### config.mk
export PLATFORM = asap7
export DESIGN_NAME = hamming_scrub_ctrl
export DESIGN_NICKNAME = d
export VERILOG_FILES = /design/src/rtl/hamming_pkg.sv /design/src/rtl/hamming74_decoder.sv /design/src/rtl/hamming74_encoder.sv /design/src/rtl/hamming_scrub_timer.sv /design/src/rtl/hamming_scrub_ctrl.sv
export SDC_FILE = /design/constraint.sdc
export NUM_CORES = 1
export LEC_CHECK = 0
export BUFFER_PORTS_ARGS = -buffer_cell BUFx2_ASAP7_75t_R
export CORE_UTILIZATION = 39
export CORNER = TC
export DETAILED_ROUTE_END_ITERATION = 6
export PLACE_DENSITY = 0.6
export SYNTH_ARGS = -nofsm -noshare
export SYNTH_HDL_FRONTEND = slang
export SYNTH_SLANG_ARGS = --single-unit
### constraint.sdc
# times in ps, capacitances in fF
create_clock -name clk -period 1030 [get_ports clk]
set_input_delay 309 -clock clk [delete_from_list [all_inputs] [get_ports clk]]
set_output_delay 309 -clock clk [all_outputs]
set_load 1 [all_outputs]
### src/rtl/hamming_pkg.sv
// Shared types and widths for the Hamming(7,4) scrubbed register store.
// Latency: n/a (declarations only).
// Backpressure: n/a.
package hamming_pkg;

    localparam int CODE_W = 7;
    localparam int DATA_W = 4;
    localparam int CNT_W  = 16;

    typedef enum logic [1:0] {
        IDLE     = 2'd0,
        HOST_RD  = 2'd1,
        SCRUB_RD = 2'd2,
        SCRUB_WB = 2'd3
    } state_t;

endpackage

### src/rtl/hamming74_decoder.sv
// Hamming(7,4) decoder with single-bit correction; layout matches hamming74_encoder.
// Latency: combinational.
// Backpressure: none.
// Ports: code (7-bit) -> data (corrected), error_detected, error_corrected.
module hamming74_decoder
    import hamming_pkg::*;
(
    input  logic [CODE_W-1:0] code,
    output logic [DATA_W-1:0] data,
    output logic              error_detected,
    output logic              error_corrected
);

    logic [2:0]        syn;
    logic [CODE_W-1:0] fixed;

    assign syn[0] = code[0] ^ code[2] ^ code[4] ^ code[6];
    assign syn[1] = code[1] ^ code[2] ^ code[5] ^ code[6];
    assign syn[2] = code[3] ^ code[4] ^ code[5] ^ code[6];

    // A non-zero syndrome names the 1-based position of the flipped bit.
    always_comb begin
        fixed = code;
        if (syn != 3'd0) begin
            fixed[syn - 3'd1] = ~code[syn - 3'd1];
        end
    end

    // Plain (7,4) has no extra parity: every non-zero syndrome is treated as correctable.
    assign error_detected  = (syn != 3'd0);
    assign error_corrected = (syn != 3'd0);
    assign data            = {fixed[6], fixed[5], fixed[4], fixed[2]};

endmodule

### src/rtl/hamming74_encoder.sv
// Hamming(7,4) encoder: code[i] holds codeword position i+1 (p1 p2 d1 p3 d2 d3 d4).
// Latency: combinational.
// Backpressure: none.
// Ports: data (4-bit payload) -> code (7-bit codeword).
module hamming74_encoder
    import hamming_pkg::*;
(
    input  logic [DATA_W-1:0] data,
    output logic [CODE_W-1:0] code
);

    assign code[0] = data[0] ^ data[1] ^ data[3];
    assign code[1] = data[0] ^ data[2] ^ data[3];
    assign code[2] = data[0];
    assign code[3] = data[1] ^ data[2] ^ data[3];
    assign code[4] = data[1];
    assign code[5] = data[2];
    assign code[6] = data[3];

endmodule

### src/rtl/hamming_scrub_timer.sv
// Scrub interval timer with pending flag and host-starvation guard.
// Latency: pending rises on the edge where the timer wraps; cleared when a scrub starts.
// Backpressure: starve_block asks the controller to refuse host requests until the scrub runs.
// Ports: clk, rst, scrub_en, host_accept, scrub_start -> scrub_pending, starve_block.
module hamming_scrub_timer #(
    parameter int SCRUB_INTERVAL = 256,
    parameter int STARVE_LIMIT   = 8
) (
    input  logic clk,
    input  logic rst,
    input  logic scrub_en,
    input  logic host_accept,
    input  logic scrub_start,
    output logic scrub_pending,
    output logic starve_block
);

    localparam int TW = $clog2(SCRUB_INTERVAL);
    localparam int SW = $clog2(STARVE_LIMIT + 1);
    localparam logic [TW-1:0] T_LAST = TW'(SCRUB_INTERVAL - 1);
    localparam logic [SW-1:0] S_MAX  = SW'(STARVE_LIMIT);

    logic [TW-1:0] timer;
    logic [SW-1:0] starve_cnt;
    logic          expire;

    assign expire       = scrub_en && (timer == T_LAST);
    assign starve_block = scrub_pending && (starve_cnt >= S_MAX);

    always_ff @(posedge clk) begin
        if (rst) begin
            timer         <= '0;
            scrub_pending <= 1'b0;
            starve_cnt    <= '0;
        end else begin
            if (scrub_en) begin
                timer <= expire ? '0 : timer + 1'b1;
            end
            // An expiry while already pending is simply absorbed.
            if (scrub_start) begin
                scrub_pending <= 1'b0;
            end else if (expire) begin
                scrub_pending <= 1'b1;
            end
            if (scrub_start) begin
                starve_cnt <= '0;
            end else if (scrub_pending && host_accept && (starve_cnt < S_MAX)) begin
                starve_cnt <= starve_cnt + 1'b1;
            end
        end
    end

endmodule

### src/rtl/hamming_scrub_ctrl.sv
// ECC register store controller: host read/write port arbitrated against a background scrubber.
// Latency: host read response one cycle after the accepting edge; writes commit at the accepting edge.
// Backpressure: req_ready low outside IDLE and while a starved scrub is forcing its turn.
// Ports: clk, rst; host req_* / rsp_*; scrub_en; corr_cnt, uncorr_cnt, busy.
// Optional: HAMMING_ERR_INJECT_EN adds inject_mask, XORed into every stored host write.
module hamming_scrub_ctrl
    import hamming_pkg::*;
#(
    parameter int DEPTH          = 16,
    parameter int ADDR_W         = 4,
    parameter int SCRUB_INTERVAL = 256,
    parameter int STARVE_LIMIT   = 8
) (
    input  logic              clk,
    input  logic              rst,
    input  logic              req_valid,
    output logic              req_ready,
    input  logic              req_we,
    input  logic [ADDR_W-1:0] req_addr,
    input  logic [DATA_W-1:0] req_wdata,
    output logic              rsp_valid,
    output logic [DATA_W-1:0] rsp_rdata,
    output logic              rsp_err_corr,
    output logic              rsp_err_uncorr,
    input  logic              scrub_en,
    output logic [CNT_W-1:0]  corr_cnt,
    output logic [CNT_W-1:0]  uncorr_cnt,
    output logic              busy
`ifdef HAMMING_ERR_INJECT_EN
    ,
    input  logic [CODE_W-1:0] inject_mask
`endif
);

    state_t            state, state_nxt;
    logic [CODE_W-1:0] mem [DEPTH];
    logic [ADDR_W-1:0] scrub_ptr, dec_addr;
    logic [CODE_W-1:0] wr_code_raw, wr_code, wb_code, dec_code;
    logic [DATA_W-1:0] dec_data;
    logic              dec_det, dec_fix, corr, uncorr;
    logic              scrub_pending, starve_block;
    logic              host_accept, scrub_start, scrub_side, ptr_adv;
    logic              corr_inc, uncorr_inc;

    assign req_ready   = (state == IDLE) && !starve_block;
    assign host_accept = req_valid && req_ready;
    assign busy        = (state != IDLE);

    // One decoder serves both sides: host reads decode at the accepting edge (IDLE),
    // the scrubber owns the port in SCRUB_RD/SCRUB_WB.
    assign scrub_side = (state == SCRUB_RD) || (state == SCRUB_WB);
    assign dec_addr   = scrub_side ? scrub_ptr : req_addr;
    assign dec_code   = mem[dec_addr];

    hamming74_encoder u_enc_wr (.data(req_wdata), .code(wr_code_raw));
    hamming74_decoder u_dec (
        .code           (dec_code),
        .data           (dec_data),
        .error_detected (dec_det),
        .error_corrected(dec_fix)
    );
    // SCRUB_WB re-decodes the still-unmodified word, so the corrected data needs no register.
    hamming74_encoder u_enc_wb (.data(dec_data), .code(wb_code));

`ifdef HAMMING_ERR_INJECT_EN
    assign wr_code = wr_code_raw ^ inject_mask;
`else
    assign wr_code = wr_code_raw;
`endif

    assign corr   = dec_fix;
    assign uncorr = dec_det & ~dec_fix;

    hamming_scrub_timer #(
        .SCRUB_INTERVAL(SCRUB_INTERVAL),
        .STARVE_LIMIT  (STARVE_LIMIT)
    ) u_timer (
        .clk          (clk),
        .rst          (rst),
        .scrub_en     (scrub_en),
        .host_accept  (host_accept),
        .scrub_start  (scrub_start),
        .scrub_pending(scrub_pending),
        .starve_block (starve_block)
    );

    always_comb begin
        state_nxt   = state;
        scrub_start = 1'b0;
        ptr_adv     = 1'b0;
        case (state)
            IDLE: begin
                if (host_accept) begin
                    if (!req_we) state_nxt = HOST_RD;
                end else if (scrub_pending) begin
                    state_nxt   = SCRUB_RD;
                    scrub_start = 1'b1;
                end
            end
            HOST_RD: state_nxt = IDLE;
            SCRUB_RD: begin
                if (corr) begin
                    state_nxt = SCRUB_WB;
                end else begin
                    state_nxt = IDLE;
                    ptr_adv   = 1'b1;
                end
            end
            SCRUB_WB: begin
                state_nxt = IDLE;
                ptr_adv   = 1'b1;
            end
            default: state_nxt = IDLE;
        endcase
    end

    // Host and scrub events live in different states, so at most one increment per cycle.
    assign corr_inc   = ((state == HOST_RD) && rsp_err_corr)   || ((state == SCRUB_RD) && corr);
    assign uncorr_inc = ((state == HOST_RD) && rsp_err_uncorr) || ((state == SCRUB_RD) && uncorr);

    always_ff @(posedge clk) begin
        if (rst) begin
            state          <= IDLE;
            scrub_ptr      <= '0;
            rsp_valid      <= 1'b0;
            rsp_rdata      <= '0;
            rsp_err_corr   <= 1'b0;
            rsp_err_uncorr <= 1'b0;
            corr_cnt       <= '0;
            uncorr_cnt     <= '0;
            for (int i = 0; i < DEPTH; i++) begin
                mem[i] <= '0;
            end
        end else begin
            state     <= state_nxt;
            rsp_valid <= host_accept && !req_we;
            if (host_accept && !req_we) begin
                rsp_rdata      <= dec_data;
                rsp_err_corr   <= corr;
                rsp_err_uncorr <= uncorr;
            end
            if (host_accept && req_we) begin
                mem[req_addr] <= wr_code;
            end
            if (state == SCRUB_WB) begin
                mem[scrub_ptr] <= wb_code;
            end
            if (ptr_adv) begin
                scrub_ptr <= scrub_ptr + 1'b1;
            end
            if (corr_inc && (corr_cnt != '1)) begin
                corr_cnt <= corr_cnt + 1'b1;
            end
            if (uncorr_inc && (uncorr_cnt != '1)) begin
                uncorr_cnt <= uncorr_cnt + 1'b1;
            end
        end
    end

endmodule

==> impl_results.md, run 1 <==
* Row cnt at 66
* Synthesis-stage register bit count at ~150
* Die area at ~400 um2
* Slew @ Worst Pin at around 210 ps
* Final Util at 0.414
* H-tree Lvls at 4
* Post-route insts no fill at between 1,000 and 1,500
* First-pass GRT wire length at 4160 um
* Area grow syn2layout at 5.24%
* WP buf/inv at 3
* VDD IR-drop max at approximately 2400 uV
* Number of max-cap violations at 0
* Mapped Avg Cell Area at 0.131 um2
* Die width at between 15 and 20 um
* Worst skew pair latency at ~86 ps
* Clock buffer depth at 2
* Dpl ws at ~76 ps
* Status: finished, final reports clean
* Overflow left after global routing at 0
* CTS Buf Count at 17
* Layout Nets at roughly 950
* Area share of the largest cell type after synthesis at 0.355
* Worst Setup End Kind: flop
* Initial DRC count at about 180
* Slew Viols, Final at 0
* Hold Crit Class: reg -> reg
* Slew margin rel. at 0.350
* Post-synthesis cell count at about 960
* Clock period minus worst slack at 883 ps
* WL final at around 2700 um
* CTS Hold Bufs at 0
* CP max-delay cell: AO222x2
* Vias in the first global route at about 7,600
* Synthesis Warnings at 1
* CP delay by family, top: compound AO/OA/AOI/OAI gates
* DP HPWL at approximately 1800 um
* Most numerous cell in the Yosys netlist: DFFHQNx1
* Largest stage delay, worst path at roughly 66 ps
* CTS tree: done
* Top cells by count, synth: DFFHQNx1 (153), OAI21x1 (129), OA21x2 (105)
* Area of the mapped netlist at roughly 130 um2
* RSZ-0062 raised after global routing: false
* GP Congestion at between 0.5 and 0.6
* Required @ worst endpoint at about 1100 ps
* # resized after CTS at 0
* IO Pins at 54
* Antenna viol nets, final at 0
* Largest net degree at the start of global routing at slightly above 60
* Setup ws final at about 150 ps
* Synth area leaders: DFFHQNx1 (35%), OAI21x1 (12%), OA21x2 (8.5%)
* Overall Power at 0.768 mW
* Worst-path fanout max at 23
* Via count at 8,585
* Die height at between 15 and 20 um
* CP arrival at around 960 ps
* Synth unique cells at 39
* Crit-path cells: BUFx2 -> NAND2x1 -> OAI21x1 -> BUFx6f -> OR3x1 -> OA211x2 -> OR4x1 -> BUFx3 -> XNOR2x2 -> AND3x1 -> NOR2x1 -> AO32x1 -> AO21x2 -> OA21x2 -> OA211x2 -> AO222x2 -> OA21x2
* Via density at 7.91
* Post-synth top flop: DFFHQNx1
* CTS sink cnt at 153
* Layout Skew at between 7 and 8 ps
* N_diodes at 0
* Max Fclk at roughly 1.1 GHz
* DRT Pass-1 Iters at 3
* Post-synth ARST share at 0
* Final period utilization at 0.857
* Postcts setup bufs at 0
* Residual DRC count at 0
* Synth area leader: DFFHQNx1
* Ratio of cells with drive above 1 in the final layout at 0.331
* Crit start category: primary input
* Starting density of the core at 0.394
* Core region area at 319 um2
* Clock root buffer master: BUFx4
* Leakage Power at ~120 nW
* WL M2 at 1150 um
* WL/cell at 2.49 um
* Final setup fails at 0
* WL M4 at between 150 and 200 um
* Final hold violations at 0
* WS Path Type: in -> reg
* Setup_tns at 0 ps
* PwrDens at 5800 nW/um2
* Clk pin slew, worst setup/hold paths at 16 ps
* Placed cell count at 1,054
* DR WL M3 at approximately 1300 um
* Count of input and output buffers at 36
* GRT Total Usage at 0.0818
* Register area share after synthesis at 0.355
sequential cells by signal, summed over array words and instances (netlist names), 2 cells and up:
register / count
corr_cnt: 16
mem: 112
rsp_rdata: 4
scrub_ptr: 4
state: 2
u_timer.starve_cnt: 4
u_timer.timer: 8
metrics by stage:
stage	area [um2]	hold WS, ps
3_5_place_dp	126	61.7
6_report	132	61.6
2_1_floorplan	127	57.0
4_1_cts	132	62.0
3_3_place_gp	126	59.7
5_1_grt	132	63.2
cells by family after synthesis:
logic type / Yosys count / synth area share
AO/OA/AOI/OAI: 354 / 0.326
XOR/XNOR: 32 / 0.0408
buffers and inverters: 141 / 0.0786
flip-flops: 153 / 0.355
other: 1 / 0.000348
AND/OR/NAND/NOR: 278 / 0.200
area by class of cell:
cell class	count	area, um2
Clock buffer	24	5.18
Clock inverter	7	1.17
Fill cell	1575	187
Inverter	41	1.79
Multi-Input combinational cell	664	71.3
Sequential cell	153	44.6
Tap cell	132	3.85
Tie cell	17	0.744
Timing Repair Buffer	47	3.79
per-layer routing:
layer	part of all wire	up-vias	global-route usage
M7	0	-	0
M3	0.49	370	0.164
M6	0	0	0
M5	0.016	0	0.0145
M2	0.42	4846	0.196
M1	-	3316	-
M4	0.068	53	0.0224
cell usage in the layout, fill, tap and decap left out, drive strengths merged:
cell,n
AO22,1
DFFHQN,153
OR4,11
NAND2,41
NOR3,3
AOI21,9
OAI22,1
OAI21,129
AO21,42
NAND3,2
OR3,74
AND4,4
XNOR2,21
OA31,10
AO32,3
XOR2,11
AO211,2
AO222,1
AO33,1
AND2,37
AND3,78
OA21,105
OR5,2
NOR2,14
TIELO,17
OA211,33
AOI221,1
BUF,71
CKINVDC,2
AOI211,16
INV,46
OR2,12
report_power, final:
part	switching (mW)	leakage [nW]	total (mW)	internal (mW)
clock	0.0750	8.78	0.185	0.109
combinational	0.202	81.4	0.382	0.181
sequential	0.00998	33.6	0.201	0.191
total	0.287	124	0.768	0.481
final timing paths:
kind / depth (start not counted) / slack, ps / start / end
worst min register to register: 1 / 62 / corr_cnt[7]$_SDFFE_PP0P_ / corr_cnt[7]$_SDFFE_PP0P_
worst max register to register: 15 / 210 / state[1]$_SDFFE_PP0P_ / mem[0][1]$_SDFFCE_PN0P_
worst min-delay path: 1 / 62 / corr_cnt[7]$_SDFFE_PP0P_ / corr_cnt[7]$_SDFFE_PP0P_
worst max-delay path: 17 / 147 / req_addr[0] / mem[0][1]$_SDFFCE_PN0P_
(Power assumes the default switching activity.)
==> run 2, diff against run 1 <==
--- a/config.mk
+++ b/config.mk
@@ -5,6 +5,7 @@
 export SDC_FILE = /design/constraint.sdc
 export NUM_CORES = 1
 export LEC_CHECK = 0
+export ABC_AREA = 1
 export BUFFER_PORTS_ARGS = -buffer_cell BUFx2_ASAP7_75t_R
 export CORE_UTILIZATION = 39
 export CORNER = TC
==> run 2 against run 1 <==
Sequential power fell by 9%. Clock skew decreased by 0.23 ps. Register-to-register slack lost 21 ps. Via count grew 15%. Fmax increased by 0.59%. Sequential cell count is the same. Cell count is 24% higher. Clock-buffer cell count grew 4. Highest routed layer unchanged.
==> impl_results.md, run 2 <==
* Status: finished, final reports clean
* Area share of the largest cell type after synthesis at 0.315
* Setup_tns at 0 ps
* Clock root buffer master: BUFx4
* Flop2flop setup slack at approximately 190 ps
* Die width at about 21 um
* Die height at approximately 21 um
* Hold depth at 1
* Top cells by count, synth: INVx1 (186), OAI21x1 (160), DFFHQNx1 (153)
* CP max-delay cell: OAI21x1
* Antenna viol nets, final at 0
* Row cnt at 70
* VDD IR-drop max at 1020 uV
* First-pass GRT wire length at 4660 um
* DR WL M3 at 1430 um
* Max reg flops at 112
* Worst skew pair latency at 89 ps
* Worst Setup End Kind: flop
* Area of the mapped netlist at 142 um2
* Via count at 9,907
* Clock period minus worst slack at between 800 and 900 ps
* GRT Total Usage at 0.0844
* Core region area at between 300 and 400 um2
* Synthesis Warnings at 1
* Crit start category: primary input
* DRT Pass-1 Iters at 4
* Post-synth ARST share at 0
* CTS tree: done
* Most numerous cell in the Yosys netlist: INVx1
* Max Fclk at roughly 1.1 GHz
* Largest net degree at the start of global routing at 51
* Hold endpoint: mem[5][2]$_SDFFCE_PN0P_
* CP arrival at about 950 ps
* Commonest non-fill, non-tap cell in the layout: INVx1
* Crit-path cells: BUFx2 -> NOR2x1 -> BUFx3 -> OAI21x1 -> AOI21x1 -> INVx1 -> AOI21x1 -> OAI21x1 -> NAND2x2 -> XOR2x1 -> XOR2x2 -> OAI21x1 -> XOR2x2 -> OAI21x1 -> NAND2x2 -> AOI21x1 -> XOR2x1 -> OAI21x1 -> OAI21x1 -> NAND2x1
* Final hold violations at 0
* Hold Crit Class: reg -> reg
* Required @ worst endpoint at 1098 ps
* Layout Skew at approximately 6.9 ps
* Largest stage delay, worst path at around 78 ps
* Post-synth top flop: DFFHQNx1
* WL final at ~3000 um
* Reg2reg end: mem[6][1]$_SDFFCE_PN0P_
* # resized after CTS at 0
* Slew @ Worst Pin at between 200 and 250 ps
* IO Pins at between 50 and 60
* Synthesis-stage register bit count at about 150
* Overflow left after global routing at 0
* Count of input and output buffers at 36
* GP Congestion at ~0.58
* FF-to-FF path depth at 19
* Clk pin slew, worst setup/hold paths at around 15 ps
* Worst-path fanout max at 16
* CTS Buf Count at 17
* WS Path Type: in -> reg
* Synth unique cells at 33
* Slew Viols, Final at 0
* Postcts setup bufs at 0
* Largest registers: mem (112), corr_cnt (16), u_timer.timer (8)
* Final period utilization at 0.852
* Area grow syn2layout at 6.19%
* Dpl ws at 66.9 ps
* Top sig layer: M5
* H-tree Lvls at 4
* Layout Nets at 1,206
* Hold Path Origin: mem[5][2]$_SDFFCE_PN0P_
* Setup ws final at roughly 150 ps
* Die area at ~440 um2
* WL/cell at ~2.2 um
* Mapped Avg Cell Area at 0.120 um2
* Via density at 7.36
* Slew margin rel. at 0.269
* Leakage Power at about 140 nW
* Initial DRC count at 87
* Largest Register: mem
* DP HPWL at roughly 2100 um
* Number of max-cap violations at 0
* Reg2Reg Launch Point: state[1]$_SDFFE_PP0P_
* Starting density of the core at 0.394
* Clock buffer depth at 2
* Register area share after synthesis at 0.315
* CTS Hold Bufs at 0
* Post-synthesis cell count at ~1,200
* RSZ-0062 raised after global routing: false
* Synth area leaders: DFFHQNx1 (32%), OAI21x1 (13%), AOI21x1 (9.8%)
* N_diodes at 0
* WL M2 at between 1000 and 1500 um
* Cell mode on critical path: OAI21x1
* Vias in the first global route at ~9,000
* Final setup fails at 0
* Synth area leader: DFFHQNx1
* PwrDens at between 3000 and 4000 nW/um2
* Most frequent cells in the layout: INVx1 (186), OAI21x1 (160), DFFHQNx1 (153), NAND2x1 (135), AOI21x1 (119)
* Ratio of cells with drive above 1 in the final layout at 0.155
* WL M4 at about 200 um
* Residual DRC count at 0
* CTS sink cnt at about 150
-- run 2: power by group --
group / leakage, nW / total, mW / internal, mW / switching (mW)
clock network: 9.70 / 0.200 / 0.127 / 0.0726
logic: 93.3 / 0.0735 / 0.0191 / 0.0543
registers: 33.5 / 0.183 / 0.180 / 0.00235
-- run 2: area by class of cell --
cell class              count  area, um2
clock buffers              28       6.17
multi-input cells         767       82.3
inverters                 191       8.50
fillers                  1802        209
well taps                 140       4.08
flip-flops and latches    153       44.6
repair buffers             46       3.56
clock inverters             4      0.350
tie cells                  17      0.744
-- run 2: through the flow --
| step | total power, mW | hold WS (ps) | util | cell area (um2) | std cells |
|---|---|---|---|---|---|
| 2_1_floorplan | 0.256 | 51.6 | - | 142 | 1197 |
| 3_3_place_gp | 0.262 | 53.3 | 0.400 | 144 | 1314 |
| 3_5_place_dp | 0.262 | 53.3 | 0.400 | 144 | 1314 |
| 4_1_cts | 0.458 | 53.7 | 0.419 | 150 | 1346 |
| 5_1_grt | 0.466 | 54.9 | 0.419 | 150 | 1346 |
| 6_report | 0.456 | 53.2 | 0.419 | 150 | 1346 |
-- run 2: logic make-up (layout without fill, tap and decap cells) --
family                 after synthesis  in the layout  share of synthesized area
other                                1             17                   0.000309
AO/OA/AOI/OAI                      427            427                      0.352
buffers and inverters              260            269                      0.103
XOR/XNOR                            20             20                     0.0230
flip-flops                         153            153                      0.315
AND/OR/NAND/NOR                    320            320                      0.207
-- run 2: how the worst max path moves through the flow --
| stage | from | end | slack [ps] | cells after the start |
|---|---|---|---|---|
| after CTS | req_addr[0] | mem[7][1]$_SDFFCE_PN0P_ | 159 | 19 |
| after detailed placement | req_addr[0] | mem[7][1]$_SDFFCE_PN0P_ | 67 | 19 |
| after global placement | req_addr[0] | mem[6][1]$_SDFFCE_PN0P_ | 75 | 19 |
| after floorplan | req_addr[0] | mem[6][1]$_SDFFCE_PN0P_ | 194 | 20 |
| after global routing | req_addr[0] | mem[4][0]$_SDFFCE_PN0P_ | 129 | 20 |
| final | req_addr[0] | mem[6][1]$_SDFFCE_PN0P_ | 153 | 20 |
-- run 2: worst max-delay path, delay by kind of cell --
family | cells | cell delay, ps
and+or+nand+nor | 4 | 124
buffers and inverters | 3 | 90
xor gates and xnor gates | 4 | 152
AOI/OAI and AO/OA | 9 | 245
-- run 2: per-layer routing --
layer,global-route usage,up-vias
M7,0,-
M5,0.0177,0
M2,0.211,5549
M4,0.0183,52
M6,0,0
M1,-,3860
M3,0.163,446
==> run 3, diff against run 2 <==
==> constraint.sdc (replaced) <==
# times in ps, capacitances in fF
create_clock -name clk -period 1083 [get_ports clk]
set_input_delay 324.9 -clock clk [delete_from_list [all_inputs] [get_ports clk]]
set_output_delay 324.9 -clock clk [all_outputs]
set_load 1 [all_outputs]
==> run 3 against run 2 <==
First-iteration DRC count up 30%. Largest cell class unchanged. Combinational power is 2.9% lower. Total power decreased by 9.1%. Sequential cell count unchanged. Critical endpoint is now mem[7][5]$_SDFFCE_PN0P_. Sequential share of layout area is 0.072 points higher. Clock-buffer cell count decreased by 8. Via count up 0.16%. Largest power group is now registers. Critical path depth fell by 2.
==> impl_results.md, run 3 (synthesized netlist as in run 2, its figures left out) <==
* Max reg flops at approximately 110
* WL M2 at between 1000 and 1500 um
* CTS Buf Count at 17
* Ratio of cells with drive above 1 in the final layout at 0.156
* RSZ-0062 raised after global routing: false
* First-pass GRT wire length at 4800 um
* Die area at between 400 and 500 um2
* Final period utilization at 0.825
* DR WL M3 at ~1500 um
* CTS tree: done
* CTS Hold Bufs at 0
* Antenna viol nets, final at 0
* Via count at between 9,000 and 10,000
* Slew Viols, Final at 0
* Final setup fails at 0
* CP arrival at ~950 ps
* Die width at between 20 and 25 um
* H-tree Lvls at 4
* VDD IR-drop max at 1060 uV
* Vias in the first global route at about 9,200
* Starting density of the core at 0.394
* Comb pwr share at 0.172
* CTS sink cnt at around 150
* Number of max-cap violations at 0
* Status: finished, final reports clean
* WS Path Type: in -> reg
* Core region area at 359 um2
* Hold Crit Class: reg -> reg
* Crit path launch: req_addr[0]
* Hold depth at 1
* Largest Register: mem
* Largest registers: mem (112), corr_cnt (16), u_timer.timer (8)
* GP Congestion at 0.573
* Crit-path cells: BUFx2 -> AND2x2 -> NOR2x2 -> NAND2x1 -> AOI21x1 -> OAI21x1 -> AOI21x1 -> NOR2x2 -> XOR2x1 -> XOR2x2 -> OAI21x1 -> XOR2x2 -> OAI21x1 -> NAND2x2 -> AOI21x1 -> NAND2x1 -> OAI21x1 -> OAI22x1
* N_diodes at 0
* Row cnt at 70
* Largest stage delay, worst path at about 79 ps
* Leakage Power at between 100 and 150 nW
* Reg power frac at 0.419
* Overall Power at 0.414 mW
* Required @ worst endpoint at ~1100 ps
* Postcts setup bufs at 0
* Switching share of power at 0.315
* Worst Setup End Kind: flop
* Most frequent cells in the layout: INVx1 (186), OAI21x1 (160), DFFHQNx1 (153), NAND2x1 (135), AOI21x1 (119)
* Clock buffer depth at 2
* CP delay by family, top: compound AO/OA/AOI/OAI gates
* Initial DRC count at roughly 110
* DP HPWL at 2180 um
* Largest net degree at the start of global routing at 51
* CP max-delay cell: OAI21x1
* Worst skew pair latency at between 90 and 100 ps
* Final hold violations at 0
* Layout Skew at roughly 10 ps
* Slew margin rel. at 0.220
* Internal at 0.284 mW
* Layout Nets at 1,207
* Cell mode on critical path: OAI21x1
* NetSw at between 0.1 and 0.15 mW
* DRT Pass-1 Iters at 4
* Die height at ~21 um
* Overflow left after global routing at 0
* PwrDens at approximately 2800 nW/um2
* Count of input and output buffers at 36
* Clk pin slew, worst setup/hold paths at ~16 ps
* GRT Total Usage at 0.0869
* Max Fclk at ~1.1 GHz
* Clock power share at 0.409
* # resized after CTS at 0
* Critical path depth at 18
* Clock root buffer master: BUFx4
* WL M4 at between 200 and 250 um
* WL/cell at ~2.3 um
* IO Pins at 54
* Reg2Reg Launch Point: state[1]$_SDFFE_PP0P_
* WP buf/inv at 1
* Commonest non-fill, non-tap cell in the layout: INVx1
* Hold Path Origin: mem[0][2]$_SDFFCE_PN0P_
* Clock period minus worst slack at 894 ps
* Worst-path fanout max at 25
* Crit start category: primary input
* Slew @ Worst Pin at about 250 ps
* Via density at ~7.4
* WL final at slightly above 3000 um
* Setup_tns at 0 ps
* Area grow syn2layout at 5.93%
* FF-to-FF path depth at 18
* Residual DRC count at 0
## run 3: layer usage
layer,share of wire,global-route usage
M5,0.023,0.0197
M3,0.47,0.168
M6,0,0
M4,0.069,0.0199
M7,0,0
M2,0.44,0.216
## run 3: final cells by class
class	count	area [um2]
clock buffer	20	4.45
sequential	153	44.6
tie	17	0.744
fill	1842	209
clock inverter	12	1.44
multi-input combinational	767	82.3
tap	140	4.08
inverter	191	8.50
timing repair buffer	47	3.82
## run 3: final timing paths
check,to,slack [ps]
hold / removal,mem[0][2]$_SDFFCE_PN0P_,53
setup reg to reg,mem[7][5]$_SDFFCE_PN0P_,230
setup / recovery,mem[7][5]$_SDFFCE_PN0P_,189
hold reg to reg,mem[0][2]$_SDFFCE_PN0P_,53
## run 3: per-stage QoR
| step | util | hold WS [ps] | worst slack [ps] | area (um2) | cells |
|---|---|---|---|---|---|
| floorplan | - | 51.6 | 231 | 142 | 1197 |
| global placement | 0.401 | 53.1 | 112 | 144 | 1314 |
| detailed placement | 0.401 | 53.0 | 109 | 144 | 1315 |
| CTS | 0.417 | 53.4 | 200 | 150 | 1347 |
| global route | 0.417 | 54.6 | 174 | 150 | 1347 |
| finish | 0.417 | 53.2 | 189 | 150 | 1347 |
## run 3: power by group through the flow
stage | Sequential [mW] | Combinational (mW) | Clock [mW]
2_1_floorplan | 0.178 | 0.0655 | 0
3_3_place_gp | 0.180 | 0.0705 | 0
3_5_place_dp | 0.180 | 0.0712 | 0
4_1_cts | 0.174 | 0.0714 | 0.171
5_1_grt | 0.173 | 0.0747 | 0.177
6_report | 0.174 | 0.0714 | 0.169
